`config.mk`:
```
export PLATFORM = asap7
export DESIGN_NAME = vga_timing_gen
export DESIGN_NICKNAME = d
export VERILOG_FILES = /design/src/rtl/vga_timing_gen.sv
export SDC_FILE = /design/constraint.sdc
export NUM_CORES = 1
export LEC_CHECK = 0
export BUFFER_PORTS_ARGS = -buffer_cell BUFx2_ASAP7_75t_R
export CAP_MARGIN = 20
export CORE_MARGIN = 1.5
export CORE_UTILIZATION = 30
export CORNER = TC
export CTS_CLUSTER_DIAMETER = 8
export DETAILED_ROUTE_END_ITERATION = 6
export GPL_TIMING_DRIVEN = 0
export SKIP_CTS_REPAIR_TIMING = 1
export SYNTH_ARGS = -nofsm -noshare
export SYNTH_HDL_FRONTEND = slang
export SYNTH_SLANG_ARGS = --single-unit
```
`constraint.sdc`:
```
# times in ps, capacitances in fF
create_clock -name clk -period 685 [get_ports clk]
set_input_delay 68.5 -clock clk [delete_from_list [all_inputs] [get_ports clk]]
set_output_delay 68.5 -clock clk [all_outputs]
set_load 0.5 [all_outputs]
```
`src/rtl/vga_timing_gen.sv`:
```
// Raster timing generator: pixel coordinates, syncs and pixel qualifiers.
//
// Ports:
//   clk          system clock
//   rst          asynchronous, active-high reset
//   Hcnt, Vcnt   current pixel column / line (11 bit)
//   hsync/vsync  sync outputs, active level set by H_POL / V_POL
//   video_on     high inside the visible area
//   pix_tick     one-clock pulse in the cycle the position changes
//   frame_start  pix_tick qualified by the position becoming (0,0)
//   frame_cnt    frames started since reset, wraps at 255
module vga_timing_gen #(
    parameter int unsigned CLK_DIV  = 2,
    parameter int unsigned H_ACTIVE = 800,
    parameter int unsigned H_FP     = 56,
    parameter int unsigned H_SYNC   = 120,
    parameter int unsigned H_BP     = 64,
    parameter int unsigned V_ACTIVE = 600,
    parameter int unsigned V_FP     = 37,
    parameter int unsigned V_SYNC   = 6,
    parameter int unsigned V_BP     = 23,
    parameter int unsigned H_POL    = 1,
    parameter int unsigned V_POL    = 1
) (
    input  logic        clk,
    input  logic        rst,
    output logic [10:0] Hcnt,
    output logic [10:0] Vcnt,
    output logic        hsync,
    output logic        vsync,
    output logic        video_on,
    output logic        pix_tick,
    output logic        frame_start,
    output logic [7:0]  frame_cnt
);

    localparam int unsigned CNT_W   = 11;
    localparam int unsigned DIV_W   = (CLK_DIV > 1) ? $clog2(CLK_DIV) : 1;
    localparam int unsigned H_TOTAL = H_ACTIVE + H_FP + H_SYNC + H_BP;
    localparam int unsigned V_TOTAL = V_ACTIVE + V_FP + V_SYNC + V_BP;

    localparam logic [DIV_W-1:0] DIV_LAST = DIV_W'(CLK_DIV - 1);
    localparam logic [CNT_W-1:0] H_LAST   = CNT_W'(H_TOTAL - 1);
    localparam logic [CNT_W-1:0] V_LAST   = CNT_W'(V_TOTAL - 1);
    localparam logic [CNT_W-1:0] H_ACT    = CNT_W'(H_ACTIVE);
    localparam logic [CNT_W-1:0] V_ACT    = CNT_W'(V_ACTIVE);
    localparam logic [CNT_W-1:0] HS_BEG   = CNT_W'(H_ACTIVE + H_FP);
    localparam logic [CNT_W-1:0] HS_END   = CNT_W'(H_ACTIVE + H_FP + H_SYNC);
    localparam logic [CNT_W-1:0] VS_BEG   = CNT_W'(V_ACTIVE + V_FP);
    localparam logic [CNT_W-1:0] VS_END   = CNT_W'(V_ACTIVE + V_FP + V_SYNC);
    localparam logic             HP       = 1'(H_POL);
    localparam logic             VP       = 1'(V_POL);

    logic [DIV_W-1:0] div;
    logic [DIV_W-1:0] div_nxt;
    logic             adv;
    logic             h_wrap;
    logic [CNT_W-1:0] h_nxt;
    logic [CNT_W-1:0] v_nxt;
    logic             hs_nxt;
    logic             vs_nxt;
    logic             von_nxt;
    logic             fs_nxt;

    // Next position and the qualifiers that will describe it, so every
    // registered output refers to the same pixel in the same cycle.
    always_comb begin
        adv     = (div == DIV_LAST);
        div_nxt = adv ? '0 : div + DIV_W'(1);
        h_wrap  = (Hcnt == H_LAST);
        h_nxt   = h_wrap ? '0 : Hcnt + CNT_W'(1);
        v_nxt   = Vcnt;
        if (h_wrap) begin
            v_nxt = (Vcnt == V_LAST) ? '0 : Vcnt + CNT_W'(1);
        end
        hs_nxt  = ((h_nxt >= HS_BEG) && (h_nxt < HS_END)) ? HP : ~HP;
        vs_nxt  = ((v_nxt >= VS_BEG) && (v_nxt < VS_END)) ? VP : ~VP;
        von_nxt = (h_nxt < H_ACT) && (v_nxt < V_ACT);
        fs_nxt  = (h_nxt == '0) && (v_nxt == '0);
    end

    // Reset parks on the last blanked pixel so the first advance lands on (0,0).
    always_ff @(posedge clk or posedge rst) begin
        if (rst) begin
            div         <= '0;
            Hcnt        <= H_LAST;
            Vcnt        <= V_LAST;
            hsync       <= ~HP;
            vsync       <= ~VP;
            video_on    <= 1'b0;
            pix_tick    <= 1'b0;
            frame_start <= 1'b0;
            frame_cnt   <= '0;
        end else begin
            div         <= div_nxt;
            pix_tick    <= adv;
            frame_start <= adv && fs_nxt;
            if (adv) begin
                Hcnt     <= h_nxt;
                Vcnt     <= v_nxt;
                hsync    <= hs_nxt;
                vsync    <= vs_nxt;
                video_on <= von_nxt;
                if (fs_nxt) begin
                    frame_cnt <= frame_cnt + 8'(1);
                end
            end
        end
    end

endmodule
```
`asap7_excerpts/config.mk`:
```
# From asap7/config.mk (excerpt)
# A value set with ?= is a default, which the design's own settings replace.
export DONT_USE_CELLS          = *x1p*_ASAP7* *xp*_ASAP7*
export DONT_USE_CELLS          += SDF* ICG*
export PLACE_DENSITY ?= 0.60
export MIN_ROUTING_LAYER       ?= M2
export MIN_CLK_ROUTING_LAYER   ?= M4
export MAX_ROUTING_LAYER       ?= M7
```
`asap7_excerpts/tech.lef`:
```
# From asap7/lef/asap7_tech_1x_201209.lef (excerpt)
LAYER M2
  TYPE ROUTING ;
  DIRECTION HORIZONTAL ;
  WIDTH 0.018 ;
  PITCH 0.045 0.036 ;
END M2
LAYER M3
  TYPE ROUTING ;
  DIRECTION VERTICAL ;
  PITCH 0.036 ;
  WIDTH 0.018 ;
END M3
LAYER M4
  TYPE ROUTING ;
  DIRECTION HORIZONTAL ;
  PITCH 0.048 ;
  WIDTH 0.024 ;
END M4
LAYER M5
  TYPE ROUTING ;
  DIRECTION VERTICAL ;
  PITCH 0.048 ;
  WIDTH 0.024 ;
END M5
LAYER M6
  TYPE ROUTING ;
  DIRECTION HORIZONTAL ;
  PITCH 0.064 ;
  WIDTH 0.032 ;
END M6
LAYER M7
  TYPE ROUTING ;
  DIRECTION VERTICAL ;
  PITCH 0.064 ;
  WIDTH 0.032 ;
  TYPE ROUTING ;
  DIRECTION VERTICAL ;
END M7
# From asap7/lef/asap7sc7p5t_28_R_1x_220121a.lef (excerpt)
SITE asap7sc7p5t
  CLASS CORE ;
  SIZE 0.054 BY 0.270 ;
END asap7sc7p5t
```
`asap7_excerpts/setRC.tcl`:
```
# From asap7/setRC.tcl (excerpt)
# kohm/um and fF/um, for estimates until the routed wires are extracted.
set_layer_rc -layer M2 -resistance 4.62311E-02 -capacitance 1.84542E-01
set_layer_rc -layer M3 -resistance 3.63251E-02 -capacitance 1.53955E-01
set_layer_rc -layer M4 -resistance 2.03083E-02 -capacitance 1.89434E-01
set_layer_rc -layer M5 -resistance 1.93005E-02 -capacitance 1.71593E-01
set_layer_rc -layer M6 -resistance 1.18619E-02 -capacitance 1.76146E-01
set_layer_rc -layer M7 -resistance 1.25311E-02 -capacitance 1.47030E-01
set_wire_rc -signal -resistance 3.23151E-02 -capacitance 1.73323E-01
set_wire_rc -clock -resistance 5.13971E-02 -capacitance 1.44549E-01
```
`asap7_excerpts/cells.lib`:
```
/* Excerpt of the cell library that the flow read, with its values unchanged. It holds, for a
   selection of cell families, the type with the most total area after synthesis. Some cells of the
   worst setup path after layout are included. Some of that path's arcs have their delay table, in
   full. The other tables are samples, cut to their first index points. All files have the units and
   conditions of the first. Everything else is left out. */
/* asap7/lib/NLDM/asap7sc7p5t_AO_RVT_TT_nldm_211120.lib.gz */
library (asap7sc7p5t_AO_RVT_TT_nldm_211120) {
  delay_model : table_lookup;
  capacitive_load_unit (1,ff);
  leakage_power_unit : "1pW";
  time_unit : "1ps";
  voltage_unit : "1V";
  input_threshold_pct_fall : 50;
  input_threshold_pct_rise : 50;
  nom_temperature : 25;
  nom_voltage : 0.7;
  output_threshold_pct_fall : 50;
  output_threshold_pct_rise : 50;
  slew_lower_threshold_pct_fall : 10;
  slew_lower_threshold_pct_rise : 10;
  slew_upper_threshold_pct_fall : 90;
  slew_upper_threshold_pct_rise : 90;
  operating_conditions (PVT_0P7V_25C) {
    process : 1;
    temperature : 25;
    voltage : 0.7;
  }
  cell (AO21x1_ASAP7_75t_R) {
    area : 0.08748;
    leakage_power () {
      value : 121.333;
    }
    pin (Y) {
      direction : output;
      function : "(A1 * A2) + (B)";
    }
    pin (A1) {
      direction : input;
      capacitance : 0.556025;
      rise_capacitance : 0.556025;
      fall_capacitance : 0.547479;
    }
    pin (A2) {
      direction : input;
      capacitance : 0.57002;
      rise_capacitance : 0.57002;
      fall_capacitance : 0.56961;
    }
    pin (B) {
      direction : input;
      capacitance : 0.570737;
      rise_capacitance : 0.56451;
      fall_capacitance : 0.570737;
    }
  }
}
/* asap7/lib/NLDM/asap7sc7p5t_INVBUF_RVT_TT_nldm_220122.lib.gz */
library (asap7sc7p5t_INVBUF_RVT_TT_nldm_211120) {
  cell (INVx1_ASAP7_75t_R) {
    area : 0.04374;
    leakage_power () {
      value : 51.1588;
    }
    pin (Y) {
      direction : output;
      function : "!A";
    }
    pin (A) {
      direction : input;
      capacitance : 0.619928;
      rise_capacitance : 0.619928;
      fall_capacitance : 0.619647;
    }
  }
}
/* asap7/lib/NLDM/asap7sc7p5t_SEQ_RVT_TT_nldm_220123.lib */
library (asap7sc7p5t_SEQ_RVT_TT_nldm_220123) {
  lu_table_template (delay_template_7x7) {
    variable_1 : input_net_transition;
    variable_2 : total_output_net_capacitance;
  }
  power_lut_template (passive_power_template_7x1) {
    variable_1 : input_transition_time;
  }
  cell (DFFASRHQNx1_ASAP7_75t_R) {
    area : 0.37908;
    leakage_power () {
      value : 288.555;
    }
    pin (QN) {
      direction : output;
      function : "IQN";
      timing () {
        related_pin : "CLK";
        timing_sense : non_unate;
        timing_type : rising_edge;
        cell_fall (delay_template_7x7) {
          index_1 ("5, 10, 20, 40, 80, 160, 320");
          index_2 ("0.72, 1.44, 2.88, 5.76, 11.52, 23.04, 46.08");
          values ( \
            "52.3163, 58.133, 67.2161, 80.6453, 102.26, 141.037, 216.121", \
            "54.0278, 59.8579, 68.9454, 82.3745, 103.994, 142.767, 217.848", \
            "57.3852, 63.2169, 72.3062, 85.7377, 107.359, 146.133, 221.215", \
            "63.0432, 68.8819, 77.9739, 91.4094, 113.046, 151.79, 226.828", \
            "71.2421, 77.1001, 86.1947, 99.6339, 121.274, 160.028, 235.072", \
            "82.509, 88.3227, 97.4044, 110.844, 132.466, 171.227, 246.26", \
            "97.6352, 103.419, 112.47, 125.896, 147.549, 186.348, 261.403" \
          );
        }
      }
    }
    pin (CLK) {
      direction : input;
      capacitance : 0.462899;
      rise_capacitance : 0.462899;
      fall_capacitance : 0.461096;
      internal_power () {
        when : "(!D * !RESETN * !SETN * !QN)";
        rise_power (passive_power_template_7x1) {
          index_1 ("5, 10, 20");
          values ( \
            "0.267014, 0.264108, 0.259228" \
          );
        }
      }
    }
    pin (D) {
      direction : input;
      capacitance : 0.561679;
      rise_capacitance : 0.561679;
      fall_capacitance : 0.558755;
    }
    pin (RESETN) {
      direction : input;
      capacitance : 0.73979;
      rise_capacitance : 0.73979;
      fall_capacitance : 0.737324;
    }
    pin (SETN) {
      direction : input;
      capacitance : 1.07945;
      rise_capacitance : 1.07724;
      fall_capacitance : 1.07945;
    }
    ff (IQN,IQNN) {
      clear : "!SETN";
      clocked_on : "CLK";
      next_state : "!D";
      preset : "!RESETN";
    }
  }
}
/* asap7/lib/NLDM/asap7sc7p5t_SIMPLE_RVT_TT_nldm_211120.lib.gz */
library (asap7sc7p5t_SIMPLE_RVT_TT_nldm_211120) {
  lu_table_template (delay_template_7x7_x1) {
    variable_1 : input_net_transition;
    variable_2 : total_output_net_capacitance;
  }
  power_lut_template (power_template_7x7_x1) {
    variable_1 : input_transition_time;
    variable_2 : total_output_net_capacitance;
  }
  cell (OR3x1_ASAP7_75t_R) {
    area : 0.08748;
    leakage_power () {
      value : 98.7865;
    }
    pin (Y) {
      direction : output;
      function : "(A) + (B) + (C)";
    }
    pin (A) {
      direction : input;
      capacitance : 0.591509;
      rise_capacitance : 0.591509;
      fall_capacitance : 0.589412;
    }
    pin (B) {
      direction : input;
      capacitance : 0.553062;
      rise_capacitance : 0.541743;
      fall_capacitance : 0.553062;
    }
    pin (C) {
      direction : input;
      capacitance : 0.553348;
      rise_capacitance : 0.540973;
      fall_capacitance : 0.553348;
    }
  }
  cell (OR5x1_ASAP7_75t_R) {
    area : 0.11664;
    pin (Y) {
      direction : output;
      function : "(A) + (B) + (C) + (D) + (E)";
      timing () {
        related_pin : "B";
        timing_sense : positive_unate;
        timing_type : combinational;
        cell_fall (delay_template_7x7_x1) {
          index_1 ("5, 10, 20, 40, 80, 160, 320");
          index_2 ("0.72, 1.44, 2.88, 5.76, 11.52, 23.04, 46.08");
          values ( \
            "40.2912, 44.8073, 52.0783, 63.9474, 84.4972, 122.653, 197.505", \
            "41.3453, 45.8883, 53.1285, 65.0112, 85.5596, 123.711, 198.561", \
            "43.4673, 48.015, 55.2629, 67.1346, 87.6673, 125.863, 200.691", \
            "47.8563, 52.3407, 59.5825, 71.4489, 92.0036, 130.148, 205.004", \
            "55.5851, 60.2643, 67.7799, 79.8665, 100.514, 138.732, 213.563", \
            "67.1004, 71.9537, 79.4567, 91.8224, 112.855, 151.625, 226.544", \
            "84.306, 89.5504, 97.5761, 110.228, 131.456, 170.203, 245.729" \
          );
        }
      }
    }
    pin (A) {
      direction : input;
      capacitance : 0.516661;
      rise_capacitance : 0.516661;
      fall_capacitance : 0.515297;
    }
    pin (B) {
      direction : input;
      capacitance : 0.469667;
      rise_capacitance : 0.458156;
      fall_capacitance : 0.469667;
    }
    pin (C) {
      direction : input;
      capacitance : 0.468006;
      rise_capacitance : 0.456165;
      fall_capacitance : 0.468006;
    }
    pin (D) {
      direction : input;
      capacitance : 0.468636;
      rise_capacitance : 0.457041;
      fall_capacitance : 0.468636;
    }
    pin (E) {
      direction : input;
      capacitance : 0.505944;
      rise_capacitance : 0.493509;
      fall_capacitance : 0.505944;
    }
  }
  cell (XNOR2x2_ASAP7_75t_R) {
    area : 0.16038;
    leakage_power () {
      value : 236.537;
    }
    pin (Y) {
      direction : output;
      function : "(A * B) + (!A * !B)";
      internal_power () {
        related_pin : "B";
        when : "!A";
        rise_power (power_template_7x7_x1) {
          index_1 ("5, 10, 20");
          index_2 ("1.44, 2.88, 5.76");
          values ( \
            "0.489691, 0.497529, 0.505231", \
            "0.485732, 0.493245, 0.500665", \
            "0.479902, 0.487415, 0.495257" \
          );
        }
      }
    }
    pin (A) {
      direction : input;
      capacitance : 0.972655;
      rise_capacitance : 0.968393;
      fall_capacitance : 0.972655;
    }
    pin (B) {
      direction : input;
      capacitance : 0.940348;
      rise_capacitance : 0.940348;
      fall_capacitance : 0.83577;
    }
  }
}
```
# ---- Yosys cells after proc, flatten, opt, wreduce, memory -nomap -nowiden
# Cells that the tools add are included.
dict set report word_totals {
  regBits 36
  in_bits 2
  output_inout_bits 35
  elab_cells 35
}
dict set report classes {
  n_addsub 4
  n_lt_le_gt_ge 6
  eq_ne 2
  muxes 6
  reduce_logical 8
}
# operator n
set ops {}
lappend ops {{11-bit by 10-bit less-than comparator with 1-bit output, second input constant} 4}
lappend ops {{11-bit 2-to-1 mux} 3}
lappend ops {{11-bit by 1-bit adder with 11-bit output, second input constant} 2}
lappend ops {{11-bit by 10-bit >= comparator with 1-bit output, second input constant} 2}
lappend ops {{11-bit logical NOT} 2}
lappend ops {{11-bit by 10-bit == test with 1-bit output, second input constant} 1}
lappend ops {{11-bit == test, second input constant} 1}
lappend ops {{8-bit by 1-bit adder with 8-bit output, second input constant} 1}
lappend ops {{1-bit logical AND} 5}
lappend ops {{1-bit 2-to-1 mux} 3}
lappend ops {{2-bit AND reduction} 1}
lappend ops {{1-bit adder, second input constant} 1}

# ---- Logic depth before layout (Yosys ltp)
dict set report depth {
  ltp_word 6
  ltp_mapped 11
  ltp_nobuf 7
}

# ---- Worst setup path before layout
# OpenSTA, ideal clock, no wires.
dict set report synth_path {
  path_type {reg2reg}
  start {register Hcnt[0]}
  end {register frame_cnt[3]}
  setup_ps 24.2
  arrival_ps 425.2
  t_required_ps 660.8
  path_slack_ps 235.5
  stages_incl_launch_ff 11
  path_buffers 3
  period_less_slack_ps 449.5
  path_cell_list {DFFASRHQNx1 -> OR4x2 -> OR5x1 -> BUFx3 -> OR4x1 -> BUFx6f -> AO32x1 -> OR5x1 -> BUFx6f -> OR5x1 -> XNOR2x1}
}
dict set report synth_between {
  elab_chain_len 5
  elab_cells_between_ends 8
  cone_classes {add/sub (1); eq/ne (1); mux (2); reduce/logical (4)}
}
# item line
set synth_rtl {}
lappend synth_rtl {{from (decl)} 27} ;# output logic [10:0] Hcnt,
lappend synth_rtl {{from (signal assigned)} 99} ;# Hcnt <= h_nxt;
lappend synth_rtl {{11-bit by 1-bit adder with 11-bit output / 11-bit == test (equally long branches)} {71, 70}}
lappend synth_rtl {{11-bit 2-to-1 mux (on tied branches)} {71, 73}}
lappend synth_rtl {{11-bit logical NOT} 79} ;# fs_nxt = (h_nxt == '0) && (v_nxt == '0);
lappend synth_rtl {{1-bit logical AND (*)} 79}
lappend synth_rtl {{2-bit AND reduction (no source line) (*)} -}
lappend synth_rtl {{to (signal assigned)} 105} ;# frame_cnt <= frame_cnt + 8'(1);
lappend synth_rtl {{to (decl)} 34} ;# output logic [7:0] frame_cnt
# Every way passes the cells marked *; elsewhere a longest branch is shown, timed or not.
# A chain may end at the register's enable or synchronous reset.

# ---- Worst setup path in the final report
# Same ends and word-level chain as after synthesis.

# ---- Use of the excerpt's cells after synthesis
# lib_cell n area_um2
set synth_cell_usage {}
lappend synth_cell_usage {DFFASRHQNx1 36 13.647}
lappend synth_cell_usage {XNOR2x2 14 2.245}
lappend synth_cell_usage {INVx1 39 1.706}
lappend synth_cell_usage {AO21x1 17 1.487}
lappend synth_cell_usage {OR3x1 17 1.487}
lappend synth_cell_usage {OR5x1 9 1.050}
lappend synth_cell_usage {{other types (29)} 126 13.370}
lappend synth_cell_usage {total 258 34.992}

# ---- Cell delays on the worst setup path of the routed design
# Loads are pin plus wire capacitance. Wire resistance can move a delay away from a plain table lookup.
dict set report layout_path_start {
  path_type {reg2reg}
  launch_clock_arrival_ps 55.4
}
# lib_cell pins edges input_wire_delay_ps in_slew_ps fanout load_fF cell_delay_ps
set layout_arcs {}
lappend layout_arcs {DFFASRHQNx1 CLK->QN rise->fall 0.0 22.0 6 4.36 79.5}
lappend layout_arcs {OR4x2 A->Y fall->fall 0.3 49.9 5 4.57 60.7}
lappend layout_arcs {OR5x1 E->Y fall->fall 0.6 30.3 1 0.73 50.1}
lappend layout_arcs {BUFx3 A->Y fall->fall 0.1 15.9 8 6.60 27.0}
lappend layout_arcs {OR4x1 B->Y fall->fall 1.0 20.6 1 1.26 40.7}
lappend layout_arcs {BUFx6f A->Y fall->fall 0.1 17.9 9 7.85 23.5}
lappend layout_arcs {AO32x1 A1->Y fall->fall 1.6 15.5 2 1.39 32.3}
lappend layout_arcs {OR5x1 B->Y fall->fall 0.1 16.4 1 1.54 47.7}
lappend layout_arcs {BUFx6f A->Y fall->fall 0.2 22.5 8 7.03 24.7}
lappend layout_arcs {OR5x1 E->Y fall->fall 0.9 13.9 1 1.59 52.5}
lappend layout_arcs {XNOR2x1 B->Y fall->rise 0.1 23.2 1 0.92 15.4}
dict set report layout_path_end {
  arrival_ps 514.7
  t_required_ps 721.7
  path_slack_ps 207.1
}

==> flow_summary.toml <==
[run_status]
status = "finished, final reports clean"

[finish]
synthToLayoutAreaGrowth_pct = 21.7
layout.cells.non_filler = 416
fillers = 582
final_util_pct = 37.6
antennaDiodeCount = 0
final_area_sq_um = 42.6
nNetsFinal = 339
drive_gt1_share_pct = 33.1

[setup_path]
cpPeakStageDelay_ps = 80
cp_max_fo = 9
crit_buf_inv = 3
crit_start = "Hcnt[0]"
r2r_start = "Hcnt[0]"
critical_path_required_ps = 722
endpoint_kind = "flop"
startpoint_type = "flop"
critPathTopFamily = "simple AND/OR/NAND/NOR gates"
crit_top_cell = "OR5x1"
slowest_stage = "DFFASRHQNx1"
cp_num_cells = 10
cp.arrival_ps = 515
reg2reg_slack_ps = 207
worstSetupPathType = "flop to flop"
ff2ff_path_depth = 10
path_cells = "OR4x2 -> OR5x1 -> BUFx3 -> OR4x1 -> BUFx6f -> AO32x1 -> OR5x1 -> BUFx6f -> OR5x1 -> XNOR2x1"

[sta]
totalNegativeSetupSlack_ps = 0
hold_ws_ps = 19.2
hold_viol = 0
rsz0062_at_grt = "no"
layout_setup_ws_ps = 207
tightest_slew_ps = 81.1
period_share_pct = 69.8
fin_crit_ps = 478
max_slew_margin_pct = 74.7
finClkSkew_ps = 4.41
final-max-slew-violation-count = 0
setup_viol = 0
fmax_ghz = 2.09

[synthesis]
seq_area_frac_synth_pct = 39.0
ys_seq_elements = 36
yosys_most_used_dff = "DFFASRHQNx1"
yosysWarnings = 1
async_reset_ff_share_pct = 100
ys_types = 35
syn_area_sq_um = 35.0
avgSynthCellArea_sq_um = 0.136
synthCells = 258

[clocking]
cts_made_buffers = 5
clockRootBuffer = "BUFx4"
cts_sinks = 36
clk_latency_ps = 56
cts_max_level = 2
clockBufferDepth = 2
cts_tree = "done"
clk_pin_slew_worst_paths_ps = 22

[floorplanning]
num_rows = 39
die_area_sq_um = 190
die_height_um = 13.8
initial_core_util_pct = 30.9
die_w_um = 13.8
ios = 37
coreArea_sq_um = 113

[route]
drtAntennaViolNets = 0
num_vias = 2672
dr.pass1.iters = 3
wl_per_cell_um = 1.85
viasPerCell = 6.42
drtIter0Drc = 64
finalWirelength_um = 770
drc = 0

[placement]
dp_cells = 408
place.gp.congestion = 0.585
io_buffers = 36
placed_cell_area_sq_um = 41.8
hpwlAfterDp_um = 587
place_ws_ps = 211

[global_routing]
grt_remaining_overflow = 0
grt_pass1_wl_um = 1230
grt_max_degree = 27
gr-usage-all-layers_pct = 4.89
grt_pass1_vias = 2409

[pwr]
peakVddDrop_mv = 0.691
powerDensity_nw_per_um2 = 1890
p_total_uw = 80.5
leakagePower_nw = 37.7

[min_path]
hold_class = "input port to asynchronous set/reset pin"

[flow_run]
maxCapViolCount = 0
[flip-flops by register name, indices dropped and copies added, names as in the netlist]
register     flops
vsync            1
pix_tick         1
frame_start      1
frame_cnt        8
adv              1
video_on         1
Hcnt            11
Vcnt            11
hsync            1
[cell type report]
type	instances	area, sq um	area share, %
Multi-Input combinational cell	163	18.0	42.2
Tap cell	78	2.27	5.34
Tie cell	36	1.57	3.70
Timing Repair Buffer	37	2.95	6.92
Buffer	19	1.60	3.77
Sequential cell	36	13.6	32.0
Inverter	39	1.72	4.04
Clock buffer	8	0.831	1.95
[worst paths after layout]
path,endpoint
worst max register to register,frame_cnt[3]
worst min-delay path,frame_cnt[7]
worst min register to register,adv
min in group clk,adv
max in group asynchronous,Vcnt[4]
worst max-delay path,frame_cnt[3]
[layout by cell type (no fill, tap or decap), drive strengths merged, types with 10 or more instances in the layout]
| master | instances |
|---|---|
| OR5 | 10 |
| TIEHI | 36 |
| AND3 | 10 |
| OR4 | 12 |
| OR3 | 17 |
| AND2 | 12 |
| AO21 | 17 |
| XNOR2 | 16 |
| DFFASRHQN | 36 |
| INV | 39 |
| BUF | 64 |
[cell families (layout without fill, tap and decap cells)]
kind of cell / after synthesis / in the layout / share of synthesized area [%]
buffers and inverters: 58 / 103 / 9.46
other: 1 / 36 / 0.125
xor gates and xnor gates: 17 / 17 / 7.88
DFF: 36 / 36 / 39.0
AOI/OAI and AO/OA: 48 / 48 / 16.1
and+or+nand+nor: 98 / 98 / 27.5
[power by group]
part	leakage [nW]	internal, mW	switching [mW]
logic	31.4	0.000608	0.00277
clock network	0.972	0.0209	0.0205
registers	5.35	0.0357	0
[synthesized netlist by cell type (2+ instances only)]
master / number / area share, %
AND5x1: 2 / 0.67
BUFx3: 3 / 0.75
DFFASRHQNx1: 36 / 39
BUFx6f: 2 / 0.83
XNOR2x1: 2 / 1.0
AO21x1: 17 / 4.3
BUFx2: 13 / 2.7
OR2x2: 8 / 2.0
OA211x2: 2 / 0.67
OR5x1: 9 / 3.0
AO31x2: 3 / 2.0
OR4x2: 2 / 0.67
AND2x2: 12 / 3.0
INVx1: 39 / 4.9
OR3x1: 17 / 4.3
NAND3x1: 3 / 1.4
AO32x1: 2 / 0.67
AOI21x1: 6 / 2.0
AO221x1: 3 / 1.3
OAI21x1: 9 / 3.0
XNOR2x2: 14 / 6.4
NOR2x1: 9 / 2.3
NAND2x1: 6 / 1.5
AND4x1: 7 / 2.0
OR4x1: 10 / 2.9
NOR3x1: 2 / 0.92
AND3x1: 10 / 2.5
AOI22x1: 2 / 0.83
OA21x2: 2 / 0.58
[routing by layer]
layer  up-vias  wire length [um]  GRT usage [%]
M5           0                23           1.24
M1        1007                 -              -
M6           0                 0              0
M3         166               376           9.73
M2        1467               310           11.5
M4          32                60           1.39
M7           -                 0              0
[worst register-to-register path, delay by kind of cell, from the launching register on]
family,cells,stage delay (ps)
compound gates,1,34
flops,1,80
buf+inv,3,76
xor+xnor,1,16
simple gates,5,255
(Power assumes the default switching activity.)
